File: config.mk
export PLATFORM = ihp-sg13g2
export DESIGN_NAME = bus_width_bridge
export DESIGN_NICKNAME = d
export VERILOG_FILES = /design/src/rtl/bus_width_bridge_pkg.sv /design/src/rtl/bwb_word_buffer.sv /design/src/rtl/bus_width_bridge.sv
export SDC_FILE = /design/constraint.sdc
export NUM_CORES = 1
export LEC_CHECK = 0
export BUFFER_PORTS_ARGS = -buffer_cell sg13g2_buf_2
export CORE_ASPECT_RATIO = 0.9
export CORE_MARGIN = 20
export CORE_UTILIZATION = 31
export CTS_BUF_LIST = sg13g2_buf_8
export CTS_CLUSTER_DIAMETER = 200
export CTS_CLUSTER_SIZE = 8
export DETAILED_ROUTE_END_ITERATION = 6
export SKIP_LAST_GASP = 1
export SLEW_MARGIN = 20
export SYNTH_ARGS = -nofsm -noshare
export SYNTH_HDL_FRONTEND = slang
export SYNTH_HIERARCHICAL = 1
export SYNTH_SLANG_ARGS = --single-unit
File: constraint.sdc
create_clock -name clk -period 1.1 [get_ports clk]
set_input_delay 0.22 -clock clk [delete_from_list [all_inputs] [get_ports clk]]
set_output_delay 0.22 -clock clk [all_outputs]
set_load 0.03 [all_outputs]
File: src/rtl/bus_width_bridge_pkg.sv
// Shared types and width helpers for the narrow-CPU to wide-peripheral bus bridge.
package bus_width_bridge_pkg;

   typedef enum logic [1:0] {
      IDLE   = 2'd0,
      WR_REQ = 2'd1,
      RD_REQ = 2'd2
   } bwb_state_e;

   function automatic int bwb_ratio(input int wide_w, input int narrow_w);
      return wide_w / narrow_w;
   endfunction

   // A one-entry index still needs a one-bit field.
   function automatic int bwb_idx_w(input int n);
      return (n > 1) ? $clog2(n) : 1;
   endfunction

endpackage

File: src/rtl/bwb_word_buffer.sv
// Staging (write assembly) and snapshot (atomic read) wide words, split into
// NARROW_W slices with slice 0 at the most significant end.
module bwb_word_buffer #(
   parameter int NARROW_W = 16,
   parameter int RATIO    = 2,
   parameter int SUB_W    = 1
) (
   input  logic                      clk,
   input  logic                      reset,
   input  logic                      stage_we_i,
   input  logic [SUB_W-1:0]          stage_idx_i,
   input  logic [NARROW_W-1:0]       stage_data_i,
   output logic [NARROW_W*RATIO-1:0] stage_word_o,
   input  logic                      snap_we_i,
   input  logic [NARROW_W*RATIO-1:0] snap_data_i,
   input  logic [SUB_W-1:0]          rd_idx_i,
   output logic [NARROW_W-1:0]       rd_slice_o
);

   localparam int WIDE_W = NARROW_W * RATIO;

   logic [WIDE_W-1:0] stage_q, stage_d;
   logic [WIDE_W-1:0] snap_q, snap_d;

   // Next-state words; outputs expose the merged view so the top can register
   // a commit or a read-after-ack without an extra cycle.
   always_comb begin
      stage_d = stage_q;
      snap_d  = snap_q;
      if (stage_we_i) begin
         stage_d[WIDE_W-1-int'(stage_idx_i)*NARROW_W -: NARROW_W] = stage_data_i;
      end else begin
         stage_d = stage_q;
      end
      if (snap_we_i) begin
         snap_d = snap_data_i;
      end else begin
         snap_d = snap_q;
      end
      stage_word_o = stage_d;
      rd_slice_o   = snap_d[WIDE_W-1-int'(rd_idx_i)*NARROW_W -: NARROW_W];
   end

   // Word storage.
   always_ff @(posedge clk) begin
      if (reset) begin
         stage_q <= {WIDE_W{1'b0}};
         snap_q  <= {WIDE_W{1'b0}};
      end else begin
         stage_q <= stage_d;
         snap_q  <= snap_d;
      end
   end

endmodule

File: src/rtl/bus_width_bridge.sv
// Narrow CPU port to wide peripheral register bridge with staged writes and
// snapshot reads. Optional ack timeout: define BUS_WIDTH_BRIDGE_TIMEOUT_EN.
module bus_width_bridge
   import bus_width_bridge_pkg::*;
#(
   parameter int NARROW_W   = 16,
   parameter int WIDE_W     = 32,
   parameter int NREGS      = 4,
   parameter int TMO_CYCLES = 255
) (
   input  logic                                                    clk,
   input  logic                                                    reset,
   input  logic [bwb_idx_w(NREGS)+bwb_idx_w(WIDE_W/NARROW_W)-1:0]  cpu_addr,
   input  logic                                                    cpu_wr,
   input  logic                                                    cpu_rd,
   input  logic [NARROW_W-1:0]                                     cpu_wdata,
   output logic [NARROW_W-1:0]                                     cpu_rdata,
   output logic                                                    cpu_rvalid,
   output logic                                                    cpu_busy,
   output logic                                                    cpu_err,
   output logic                                                    per_req,
   output logic                                                    per_we,
   output logic [bwb_idx_w(NREGS)-1:0]                             per_addr,
   output logic [WIDE_W-1:0]                                       per_wdata,
   input  logic                                                    per_ack,
   input  logic [WIDE_W-1:0]                                       per_rdata
);

   localparam int RATIO  = bwb_ratio(WIDE_W, NARROW_W);
   localparam int SUB_W  = bwb_idx_w(RATIO);
   localparam int REG_W  = bwb_idx_w(NREGS);
   localparam int ADDR_W = REG_W + SUB_W;
   localparam logic [SUB_W-1:0] LAST_SUB = SUB_W'(RATIO - 1);

   bwb_state_e          state_q, state_d;
   logic                per_req_q, per_req_d;
   logic                per_we_q, per_we_d;
   logic [REG_W-1:0]    per_addr_q, per_addr_d;
   logic [WIDE_W-1:0]   per_wdata_q, per_wdata_d;
   logic [NARROW_W-1:0] cpu_rdata_q, cpu_rdata_d;
   logic                cpu_rvalid_q, cpu_rvalid_d;
   logic                cpu_busy_q, cpu_busy_d;
   logic                cpu_err_q, cpu_err_d;

   logic [REG_W-1:0]    reg_sel_s;
   logic [SUB_W-1:0]    sub_sel_s;
   logic                stage_we_s;
   logic [WIDE_W-1:0]   stage_word_s;
   logic                snap_we_s;
   logic [WIDE_W-1:0]   snap_data_s;
   logic [SUB_W-1:0]    rd_idx_s;
   logic [NARROW_W-1:0] rd_slice_s;
   logic                tmo_hit_s;

   assign reg_sel_s = cpu_addr[ADDR_W-1:SUB_W];
   assign sub_sel_s = cpu_addr[SUB_W-1:0];

   bwb_word_buffer #(
      .NARROW_W (NARROW_W),
      .RATIO    (RATIO),
      .SUB_W    (SUB_W)
   ) u_buf (
      .clk          (clk),
      .reset        (reset),
      .stage_we_i   (stage_we_s),
      .stage_idx_i  (sub_sel_s),
      .stage_data_i (cpu_wdata),
      .stage_word_o (stage_word_s),
      .snap_we_i    (snap_we_s),
      .snap_data_i  (snap_data_s),
      .rd_idx_i     (rd_idx_s),
      .rd_slice_o   (rd_slice_s)
   );

`ifdef BUS_WIDTH_BRIDGE_TIMEOUT_EN
   localparam int TMO_W = $clog2(TMO_CYCLES + 1);
   logic [TMO_W-1:0] tmo_q, tmo_d;

   // Cycles spent waiting for ack; restarts whenever the bridge is idle.
   always_comb begin
      tmo_d = tmo_q;
      if (state_q == IDLE) begin
         tmo_d = {TMO_W{1'b0}};
      end else begin
         tmo_d = tmo_q + {{(TMO_W-1){1'b0}}, 1'b1};
      end
   end

   // Timeout counter register.
   always_ff @(posedge clk) begin
      if (reset) begin
         tmo_q <= {TMO_W{1'b0}};
      end else begin
         tmo_q <= tmo_d;
      end
   end

   assign tmo_hit_s = (tmo_q == TMO_W'(TMO_CYCLES - 1));
`else
   assign tmo_hit_s = 1'b0;
`endif

   // Next-state and output logic; ack wins over a same-cycle timeout.
   always_comb begin
      state_d      = state_q;
      per_req_d    = per_req_q;
      per_we_d     = per_we_q;
      per_addr_d   = per_addr_q;
      per_wdata_d  = per_wdata_q;
      cpu_rdata_d  = cpu_rdata_q;
      cpu_rvalid_d = 1'b0;
      cpu_busy_d   = cpu_busy_q;
      cpu_err_d    = cpu_err_q;
      stage_we_s   = 1'b0;
      snap_we_s    = 1'b0;
      snap_data_s  = per_rdata;
      rd_idx_s     = sub_sel_s;
      case (state_q)
         IDLE: begin
            if (cpu_wr) begin
               stage_we_s = 1'b1;
               if (sub_sel_s == LAST_SUB) begin
                  per_req_d   = 1'b1;
                  per_we_d    = 1'b1;
                  per_addr_d  = reg_sel_s;
                  per_wdata_d = stage_word_s;
                  cpu_busy_d  = 1'b1;
                  state_d     = WR_REQ;
               end else begin
                  state_d = IDLE;
               end
            end else if (cpu_rd) begin
               if (sub_sel_s == {SUB_W{1'b0}}) begin
                  per_req_d  = 1'b1;
                  per_we_d   = 1'b0;
                  per_addr_d = reg_sel_s;
                  cpu_busy_d = 1'b1;
                  state_d    = RD_REQ;
               end else begin
                  cpu_rdata_d  = rd_slice_s;
                  cpu_rvalid_d = 1'b1;
               end
            end else begin
               state_d = IDLE;
            end
         end
         WR_REQ, RD_REQ: begin
            if (per_ack || tmo_hit_s) begin
               per_req_d  = 1'b0;
               cpu_busy_d = 1'b0;
               state_d    = IDLE;
               if (!per_ack) begin
                  cpu_err_d   = 1'b1;
                  snap_data_s = {WIDE_W{1'b1}};
               end else begin
                  snap_data_s = per_rdata;
               end
               if (state_q == RD_REQ) begin
                  snap_we_s    = 1'b1;
                  rd_idx_s     = {SUB_W{1'b0}};
                  cpu_rdata_d  = rd_slice_s;
                  cpu_rvalid_d = 1'b1;
               end else begin
                  snap_we_s = 1'b0;
               end
            end else begin
               state_d = state_q;
            end
         end
         default: begin
            state_d    = IDLE;
            per_req_d  = 1'b0;
            cpu_busy_d = 1'b0;
         end
      endcase
   end

   // State and registered outputs.
   always_ff @(posedge clk) begin
      if (reset) begin
         state_q      <= IDLE;
         per_req_q    <= 1'b0;
         per_we_q     <= 1'b0;
         per_addr_q   <= {REG_W{1'b0}};
         per_wdata_q  <= {WIDE_W{1'b0}};
         cpu_rdata_q  <= {NARROW_W{1'b0}};
         cpu_rvalid_q <= 1'b0;
         cpu_busy_q   <= 1'b0;
         cpu_err_q    <= 1'b0;
      end else begin
         state_q      <= state_d;
         per_req_q    <= per_req_d;
         per_we_q     <= per_we_d;
         per_addr_q   <= per_addr_d;
         per_wdata_q  <= per_wdata_d;
         cpu_rdata_q  <= cpu_rdata_d;
         cpu_rvalid_q <= cpu_rvalid_d;
         cpu_busy_q   <= cpu_busy_d;
         cpu_err_q    <= cpu_err_d;
      end
   end

   assign per_req    = per_req_q;
   assign per_we     = per_we_q;
   assign per_addr   = per_addr_q;
   assign per_wdata  = per_wdata_q;
   assign cpu_rdata  = cpu_rdata_q;
   assign cpu_rvalid = cpu_rvalid_q;
   assign cpu_busy   = cpu_busy_q;
   assign cpu_err    = cpu_err_q;

endmodule

==> metrics, run 1 <==
Iter 0 DRT Violations 128; total grt overflow 0; Starting Density 0.317; Hold-fix buffers, CTS 0; fraction of layout cells with a size suffix above 1 0.370; Placeable Area 0.0343 mm²; crit path DAT 1.25 ns; failing checks fanout limit; setup violators final 0; max-slew violation count 0; Max VDD drop 15.7 mV; Clock Root Buffer buf_8; Synth warnings 4; Clock Tree Buf Depth 3; crit path kind flip-flop to flip-flop; Worst setup EP type flip-flop; clk_skew 0.00438 ns; I/O Pins 111; syn avg cell area 20.0 µm²; commonest cells after routing, fill and taps aside buf_2 (120), tiehi (119), dfrbpq_1 (117), buf_8 (72), nand2_2 (63); vias in the first global route 4889; net switching power figure 2.00 mW; Startpoint Class flip-flop; crit-path max FO 8; CTS tree built; remaining antenna violation count 0; post-DR wirelength/cell 25.0 µm; Clk pin slew, worst setup/hold paths 0.02 ns; vias per cell 5.07; Least-Margin Pin Slew 0.191 ns; Req. time, crit path 1.28 ns; status complete, but fails checks; Die X 238 µm; largest net degree at the start of global routing 17; clock power share 0.412; max-fanout violation count 1; Yosys reg bits 119; Cell Area, Synth 0.0109 mm²; antenna violations before repair 0; DR pass1 iterations 4; Row Count 46; Num CTS Buffers 49; RD Place Congestion 0.488; fillcell total 2094; count of final hold-check violations 0; Tot Pwr 11.7 mW; n_diodes 0; Worst Hold Class primary input to flip-flop; first-pass GRT wire length 33.6 mm; Internal Power 9.71 mW; Tapcell Cnt 0; Total GRT Usage 0.0570; Layout area overhead 33.3%; Layout Nets 917; Final period util 0.977; Vias 4399; cells after synthesis 544; Top delay family on crit path simple AND/OR/NAND/NOR gates; Sw Ratio 0.171; final wirelength 21.7 mm; slowest stage delay, CP 0.20 ns; clock sink total 119; relative slew slack 0.924; commonest non-fill, non-tap cell in the layout buf_2; Combinational Power Share 0.071; Hold Slack 0.0975 ns; RSZ-0062 raised after global routing yes; P_leak 1330 nW; Worst Path Buf+Inv 1; later-pin clock latency in the skew report 0.30 ns; critical path's slowest cell dfrbpq_2; die area 0.0517 mm²; DRC 0; part of the power in registers 0.517; library cells used by synthesis 30; fmax 930 MHz; I/O Buffers 109; hpwl dp 17.0 mm; CP Cell Sequence or2_1, nor2_2, nor2b_2, buf_8, mux2_2, nand2_2, a21oi_2; H-tree depth 5; Pwr Density 807 mW/mm²; die height 218 µm; sequential fraction of the synthesis area 0.536; Tmin final 1.08 ns; max_cap viols 0
## sequential cells by signal (all words and copies together), names as in the netlist
signal and flops:
cpu_rvalid 1, state_q 2, per_wdata 32, cpu_busy 1, u_buf/stage_q 32, per_addr 2, u_buf/snap_q 32, per_we 1
cpu_rdata 16
## through the flow
step	worst slack (ns)	TNS, ns	instances	utilization	cell area, µm²
3_3_place_gp	-0.108	-1.68	804	0.384	13200
6_report	0.0248	0	868	0.423	14500
4_1_cts	-0.00493	-0.0198	862	0.419	14400
2_1_floorplan	-0.0476	-0.835	661	-	11700
5_1_grt	-0.0490	-1.52	868	0.423	14500
3_5_place_dp	-0.0992	-1.73	804	0.384	13200
## cell usage after synthesis (all sizes together)
cell type    n  share of area
dfrbpq     119           0.54
a22oi        1         0.0010
tielo        1        0.00067
nand2       99          0.087
buf         45          0.056
and2         1        0.00083
mux4        16          0.056
tiehi        2         0.0013
inv         19         0.0095
or2          2         0.0017
a21oi       86          0.087
mux2        33          0.058
nor2         7         0.0050
a21o        17          0.020
nand2b      34          0.029
nor3         3         0.0025
nor2b       35          0.030
nand3b       1         0.0012
nand3       18          0.015
o21ai        5         0.0042
## power by group through the flow
stage                     registers, mW  logic [mW]  clock network (mW)
after floorplan                    6.13       0.498                   0
after global placement             6.10       0.807                   0
after detailed placement           6.10       0.810                   0
after CTS                          6.06       0.815                4.89
after global routing               6.06       0.910                5.12
final                              6.06       0.833                4.82
## worst register-to-register path, stage by stage (launching register included)
cell	delay [ns]
dfrbpq_2	0.20
or2_1	0.13
nor2_2	0.06
nor2b_2	0.16
buf_8	0.13
mux2_2	0.19
nand2_2	0.04
a21oi_2	0.05
## logic make-up (layout without fill, tap and decap cells)
kind of cell    after synthesis  count (layout)  share of synthesized area
buf+inv                      64             271                     0.0658
flops                       119             119                      0.536
compound gates              109             109                      0.112
simple gates                200             200                      0.171
other cells                   3             120                    0.00200
mux                          49              49                      0.114
## layer usage
layer | vias to the layer above | global-route usage | routed length (µm)
Metal4 | 0 | 0 | 270
Metal3 | 31 | 0.0966 | 9860
Metal1 | 2455 | - | -
Metal5 | - | 0 | 0
Metal2 | 1913 | 0.135 | 11600
## final cells by class
type | count | area, µm² | share of cell area
sequential | 119 | 5830 | 0.402
multi-input combinational | 358 | 4350 | 0.299
timing repair buffer | 194 | 2150 | 0.148
clock buffer | 49 | 1160 | 0.0797
tie | 120 | 871 | 0.0600
inverter | 19 | 103 | 0.00713
clock inverter | 9 | 49.0 | 0.00338
## path summary, 6_finish.rpt
kind,startpoint,end,slack (ns),cells past startpoint
worst max-delay path,state_q[0]$_SDFFE_PP0P_,per_wdata[28]$_SDFFE_PP0P_,0.02,7
worst min register to register,per_wdata[3]$_SDFFE_PP0P_,per_wdata[3]$_SDFFE_PP0P_,0.29,2
worst min-delay path,cpu_addr[1],per_addr[0]$_SDFFE_PP0P_,0.1,3
worst max register to register,state_q[0]$_SDFFE_PP0P_,per_wdata[28]$_SDFFE_PP0P_,0.02,7
## what timing repair did
item / in CTS / in global routing
resized for setup: 2 / 20
cloned: 0 / 0
setup buffers: 0 / 6
pin swaps: 0 / 9
endpoints found under the setup margin: 11 / 93
Power figures use the tool's default switching activity.
==> inputs of run 2 (changes only) <==
==> constraint.sdc (replaced) <==
create_clock -name clk -period 1 [get_ports clk]
set_input_delay 0.2 -clock clk [delete_from_list [all_inputs] [get_ports clk]]
set_output_delay 0.2 -clock clk [all_outputs]
set_load 0.03 [all_outputs]
==> run 2 against run 1 <==
Net effect:
- the run ends with fanout limit, setup timing unresolved
- final cell count grew 2.8%
- fmax increased by 1.3%
- sequential power rose by 9.9%
- global-route usage is 0.16 points higher
- die area unchanged
- power grew 11%
- sequential share of layout area decreased by 1.9 points
- cell area grew 5.0%
- clock power grew 10%
- register-to-register slack lost 0.09 ns
- critical path depth is 1 higher
- wire length up 4.2%
- critical path type unchanged
==> metrics, run 2 (synthesis gave the netlist of run 1 again) <==
Metal4 wire length 217 µm; RD Place Congestion 0.489; Req. time, crit path 1.17 ns; Num CTS Buffers 49; fillcell total 2034; largest net degree at the start of global routing 17; RSZ-0062 raised after global routing yes; Worst R2R End per_wdata[28]$_SDFFE_PP0P_; Final period util 1.06; Metal3 Routed Length 9.58 mm; Least-Margin Pin Slew 0.206 ns; later-pin clock latency in the skew report 0.30 ns; Tmin final 1.06 ns; post-route insts no fill 892; wire length on Metal2 12.9 mm; H-tree depth 5; clk_skew 0.00374 ns; crit path kind flip-flop to flip-flop; P_leak 1310 nW; Setup WS pre-CTS -0.204 ns; Top delay family on crit path simple AND/OR/NAND/NOR gates; fmax 942 MHz; CTS tree built; setup violators final 78; Row Count 46; Startpoint Class flip-flop; min-delay src cpu_addr[1]; die area 0.0517 mm²; Clk pin slew, worst setup/hold paths 0.02 ns; Vias 4580; n_diodes 0; remaining antenna violation count 0; Max VDD drop 16.7 mV; slowest stage delay, CP 0.19 ns; max_cap viols 0; DRC 0; worst reg2reg path depth 8; first-pass GRT wire length 34.6 mm; Worst setup EP type flip-flop; Worst Path Buf+Inv 2; CP Cell Sequence or2_1, nor2_2, nor2b_2, buf_8, buf_16, mux2_2, nand2_2, a21oi_2; total grt overflow 0; R2R Setup Slk -0.06 ns; CP startpoint state_q[1]$_SDFFE_PP0P_; Tapcell Cnt 0; Clock Tree Buf Depth 3; I/O Pins 111; DR pass1 iterations 4; Starting Density 0.317; Iter 0 DRT Violations 136; critical path's slowest cell dfrbpq_2; final setup TNS -2.76 ns; post-DR wirelength/cell 25.4 µm; relative slew slack 0.918; Worst Hold Class primary input to flip-flop; Hold EP per_addr[0]$_SDFFE_PP0P_; placed cells 822; Layout area overhead 39.9%; commonest non-fill, non-tap cell in the layout buf_2; depth of the worst hold-timing path 3; Placeable Area 0.0343 mm²; crit path DAT 1.23 ns; Clock Root Buffer buf_8; Reg2Reg Launch Point state_q[1]$_SDFFE_PP0P_; die height 218 µm; Hold-fix buffers, CTS 0; Layout Nets 941; count of final hold-check violations 0; antenna violations before repair 0; vias in the first global route 5068; I/O Buffers 109; final wirelength 22.7 mm; failing checks fanout limit, setup timing; max-fanout violation count 1; commonest cells after routing, fill and taps aside buf_2 (125), tiehi (119), dfrbpq_1 (117), buf_8 (80), nand2_2 (72); max-slew violation count 0; clock sink total 119; Pwr Density 852 mW/mm²; crit-path max FO 8; fraction of layout cells with a size suffix above 1 0.407; vias per cell 5.13; status complete, but fails checks; hpwl dp 17.3 mm; Die X 238 µm; Total GRT Usage 0.0586; worst setup margin -0.0615 ns
## run 2: changes by cell type in the layout (fill, tap and decap cells not counted), moves of 3 or more
| cell | previous run | this run |
|---|---|---|
| buf_2 | 120 | 125 |
| a21oi_2 | 30 | 37 |
| a21oi_1 | 56 | 49 |
| nand2_2 | 63 | 72 |
| buf_16 | 3 | 11 |
| buf_8 | 72 | 80 |
| nand2_1 | 36 | 27 |
| buf_4 | 5 | 8 |
## run 2: routing by layer
layer,share of wire,up-vias,track usage
Metal5,0,-,0
Metal4,0.0096,0,0
Metal3,0.42,45,0.0935
Metal2,0.57,2025,0.146
Metal1,-,2510,-
## run 2: layout make-up
class,instances,area [µm²],area share
clock buffers,49,1160,0.0759
flip-flops and latches,119,5830,0.383
tie cells,120,871,0.0572
multi-input cells,358,4420,0.290
repair buffers,218,2790,0.183
clock inverters,9,49.0,0.00322
inverters,19,103,0.00679
## run 2: power breakdown
part           switching, mW  internal (mW)  total [mW]
registers             0.0365           6.62        6.66
logic                  0.491          0.522        1.01
clock network           1.70           3.60        5.30
## run 2: worst max-delay path by stage
stage | to | slack, ns | cells past startpoint
finish | per_wdata[28]$_SDFFE_PP0P_ | -0.06 | 8
global route | cpu_rdata[7]$_SDFFE_PP0P_ | -0.15 | 7
CTS | u_buf/stage_q[3]$_SDFF_PP0_ | -0.08 | 7
floorplan | per_wdata[21]$_SDFFE_PP0P_ | -0.15 | 10
global placement | cpu_rdata[1]$_SDFFE_PP0P_ | -0.17 | 8
detailed placement | cpu_rdata[1]$_SDFFE_PP0P_ | -0.20 | 8
## run 2: repair_timing
action / in CTS / in global routing
hold endpoints to repair: 0 / 0
setup buffers: 8 / 5
pin swaps: 5 / 12
gates resized for setup: 27 / 51
endpoints found under the setup margin: 95 / 110
## run 2: tightest hold or removal path, delay by kind of cell
kind | cells | cell delay (ns)
and+or+nand+nor | 1 | 0.03
AOI/OAI and AO/OA | 1 | 0.05
buffers and inverters | 1 | 0.06
## run 2: per-stage QoR
| step | utilization | power [mW] | cell area, µm² | hold WS [ns] |
|---|---|---|---|---|
| after detailed placement | 0.390 | 7.64 | 13400 | 0.287 |
| final | 0.444 | 13.0 | 15200 | 0.0834 |
| after CTS | 0.433 | 13.0 | 14900 | 0.0590 |
| after global routing | 0.444 | 13.4 | 15200 | 0.0599 |
| after floorplan | - | 7.30 | 11800 | 0.275 |
| after global placement | 0.390 | 7.64 | 13400 | 0.285 |
==> inputs of run 3 (changes only) <==
--- a/config.mk
+++ b/config.mk
@@ -13,6 +13,7 @@
 export CTS_CLUSTER_DIAMETER = 200
 export CTS_CLUSTER_SIZE = 8
 export DETAILED_ROUTE_END_ITERATION = 6
+export GPL_TIMING_DRIVEN = 0
 export SKIP_LAST_GASP = 1
 export SLEW_MARGIN = 20
 export SYNTH_ARGS = -nofsm -noshare
==> run 3 against run 2 <==
Net effect:
- the flow still finishes with violations (fanout limit, setup timing)
- worst setup slack lost 0.12 ns
- clock skew about the same
- hold slack got worse by 0.051 ns
- first-iteration DRC count rose by 56%
- final cell count up 0.67%
- largest cell class unchanged
==> metrics, run 3 (synthesis gave the netlist of run 1 again) <==
first-pass GRT wire length 37.9 mm; Pwr Density 831 mW/mm²; failing checks fanout limit, setup timing; Die X 238 µm; Placeable Area 0.0343 mm²; DRC 0; Startpoint Class flip-flop; vias per cell 5.29; Max VDD drop 18.1 mV; Starting Density 0.317; largest net degree at the start of global routing 17; H-tree depth 5; max-fanout violation count 1; Total GRT Usage 0.0661; Tapcell Cnt 0; remaining antenna violation count 0; Clock Tree Buf Depth 3; DR pass1 iterations 4; CP Cell Sequence buf_8, nor2_2, buf_8, buf_16, buf_2, buf_8, buf_16, buf_8, buf_8, nand2b_1, a21oi_2; Layout Nets 947; post-DR wirelength/cell 28.4 µm; worst reg2reg path depth 11; R2R Setup Slk -0.18 ns; Reg2Reg Launch Point state_q[0]$_SDFFE_PP0P_; DP Area 0.0130 mm²; wire length on Metal2 14.2 mm; crit path DAT 1.36 ns; status complete, but fails checks; Clk pin slew, worst setup/hold paths 0.02 ns; Least-Margin Pin Slew 0.322 ns; RD Place Congestion 0.488; Layout area overhead 44.5%; I/O Pins 111; total grt overflow 0; fraction of layout cells with a size suffix above 1 0.438; max_cap viols 0; Metal4 wire length 625 µm; Tot Pwr 13.1 mW; Tmin final 1.18 ns; final core occ 0.458; count of final hold-check violations 0; clock sink total 119; setup violators final 112; CTS tree built; Worst R2R End u_buf/snap_q[19]$_SDFF_PP0_; Setup WS pre-CTS -0.688 ns; hpwl dp 19.0 mm; crit-path max FO 8; fmax 845 MHz; Final period util 1.18; crit path kind flip-flop to flip-flop; Req. time, crit path 1.17 ns; vias in the first global route 5050; Clock Root Buffer buf_8; slowest stage delay, CP 0.20 ns; Row Count 46; worst setup margin -0.183 ns; clk_skew 0.00406 ns; antenna violations before repair 0; most frequent CP cell buf_8; Metal3 Routed Length 10.6 mm; Hold Slack 0.0325 ns; RSZ-0062 raised after global routing yes; Iter 0 DRT Violations 212; Worst setup EP type flip-flop; depth of the worst hold-timing path 2; final setup TNS -13.23 ns; I/O Buffers 108; max-slew violation count 0; Hold-fix buffers, CTS 0; commonest cells after routing, fill and taps aside tiehi (119), buf_2 (117), dfrbpq_1 (117), nand2_2 (89), buf_8 (77); Num CTS Buffers 49; fin area 0.0157 mm²; later-pin clock latency in the skew report 0.30 ns; CP startpoint state_q[0]$_SDFFE_PP0P_; die area 0.0517 mm²; Setup crit end u_buf/snap_q[19]$_SDFF_PP0_; commonest non-fill, non-tap cell in the layout tiehi; placed cells 807; final wirelength 25.5 mm; critical path's slowest cell dfrbpq_2; die height 218 µm; P_leak 1290 nW; relative slew slack 0.871; Worst Hold Class primary input to flip-flop; post-route insts no fill 898; Vias 4747; fillcell total 1975; n_diodes 0
## run 3: changes by cell type in the layout (fill, tap and decap cells not counted), moves of 3 or more
cell / before / now
a21oi_1: 49 / 36
a21oi_2: 37 / 50
buf_8: 80 / 77
buf_16: 11 / 21
buf_1: 43 / 50
buf_2: 125 / 117
nand2_1: 27 / 10
nand2_2: 72 / 89
## run 3: cell type report
cell class                      instances  area, µm²  share of cell area
Buffer                                 41        816              0.0519
Clock buffer                           49       1160              0.0735
Clock inverter                          9       49.0             0.00312
Inverter                               19        103             0.00658
Multi-Input combinational cell        358       4560               0.290
Sequential cell                       119       5830               0.371
Tie cell                              120        871              0.0554
Timing Repair Buffer                  183       2340               0.149
## run 3: power by group
part           switching, mW  internal [mW]
Combinational          0.533          0.552
Clock                   1.72           3.60
Sequential            0.0368           6.62
## run 3: how the worst min path moves through the flow
stage / from / endpoint / slack [ns]
3_5_place_dp: per_wdata[12]$_SDFFE_PP0P_ / per_wdata[12]$_SDFFE_PP0P_ / 0.29
2_1_floorplan: state_q[1]$_SDFFE_PP0P_ / state_q[0]$_SDFFE_PP0P_ / 0.27
5_1_grt: reset / cpu_rdata[3]$_SDFFE_PP0P_ / 0.02
4_1_cts: reset / cpu_rdata[3]$_SDFFE_PP0P_ / 0.02
3_3_place_gp: per_wdata[13]$_SDFFE_PP0P_ / per_wdata[13]$_SDFFE_PP0P_ / 0.29
6_report: reset / cpu_rdata[3]$_SDFFE_PP0P_ / 0.03
## run 3: routing by layer
| metal | up-vias | share of wire | GRT usage |
|---|---|---|---|
| Metal2 | 2133 | 0.56 | 0.169 |
| Metal1 | 2534 | - | - |
| Metal3 | 80 | 0.42 | 0.101 |
| Metal4 | 0 | 0.025 | 0 |
| Metal5 | - | 0 | 0 |
## run 3: critical path: cells and delay by family (launching register included)
family	cells	cell delay (ns)
compound gates	1	0.08
buf+inv	8	0.60
flops	1	0.20
simple gates	2	0.16
## run 3: repair_timing
action,4_1_cts,5_1_grt
setup endpoints to repair,113,116
endpoints found under the hold margin,0,0
gates resized for setup,98,73
setup buffers,28,11
pin swaps,8,37
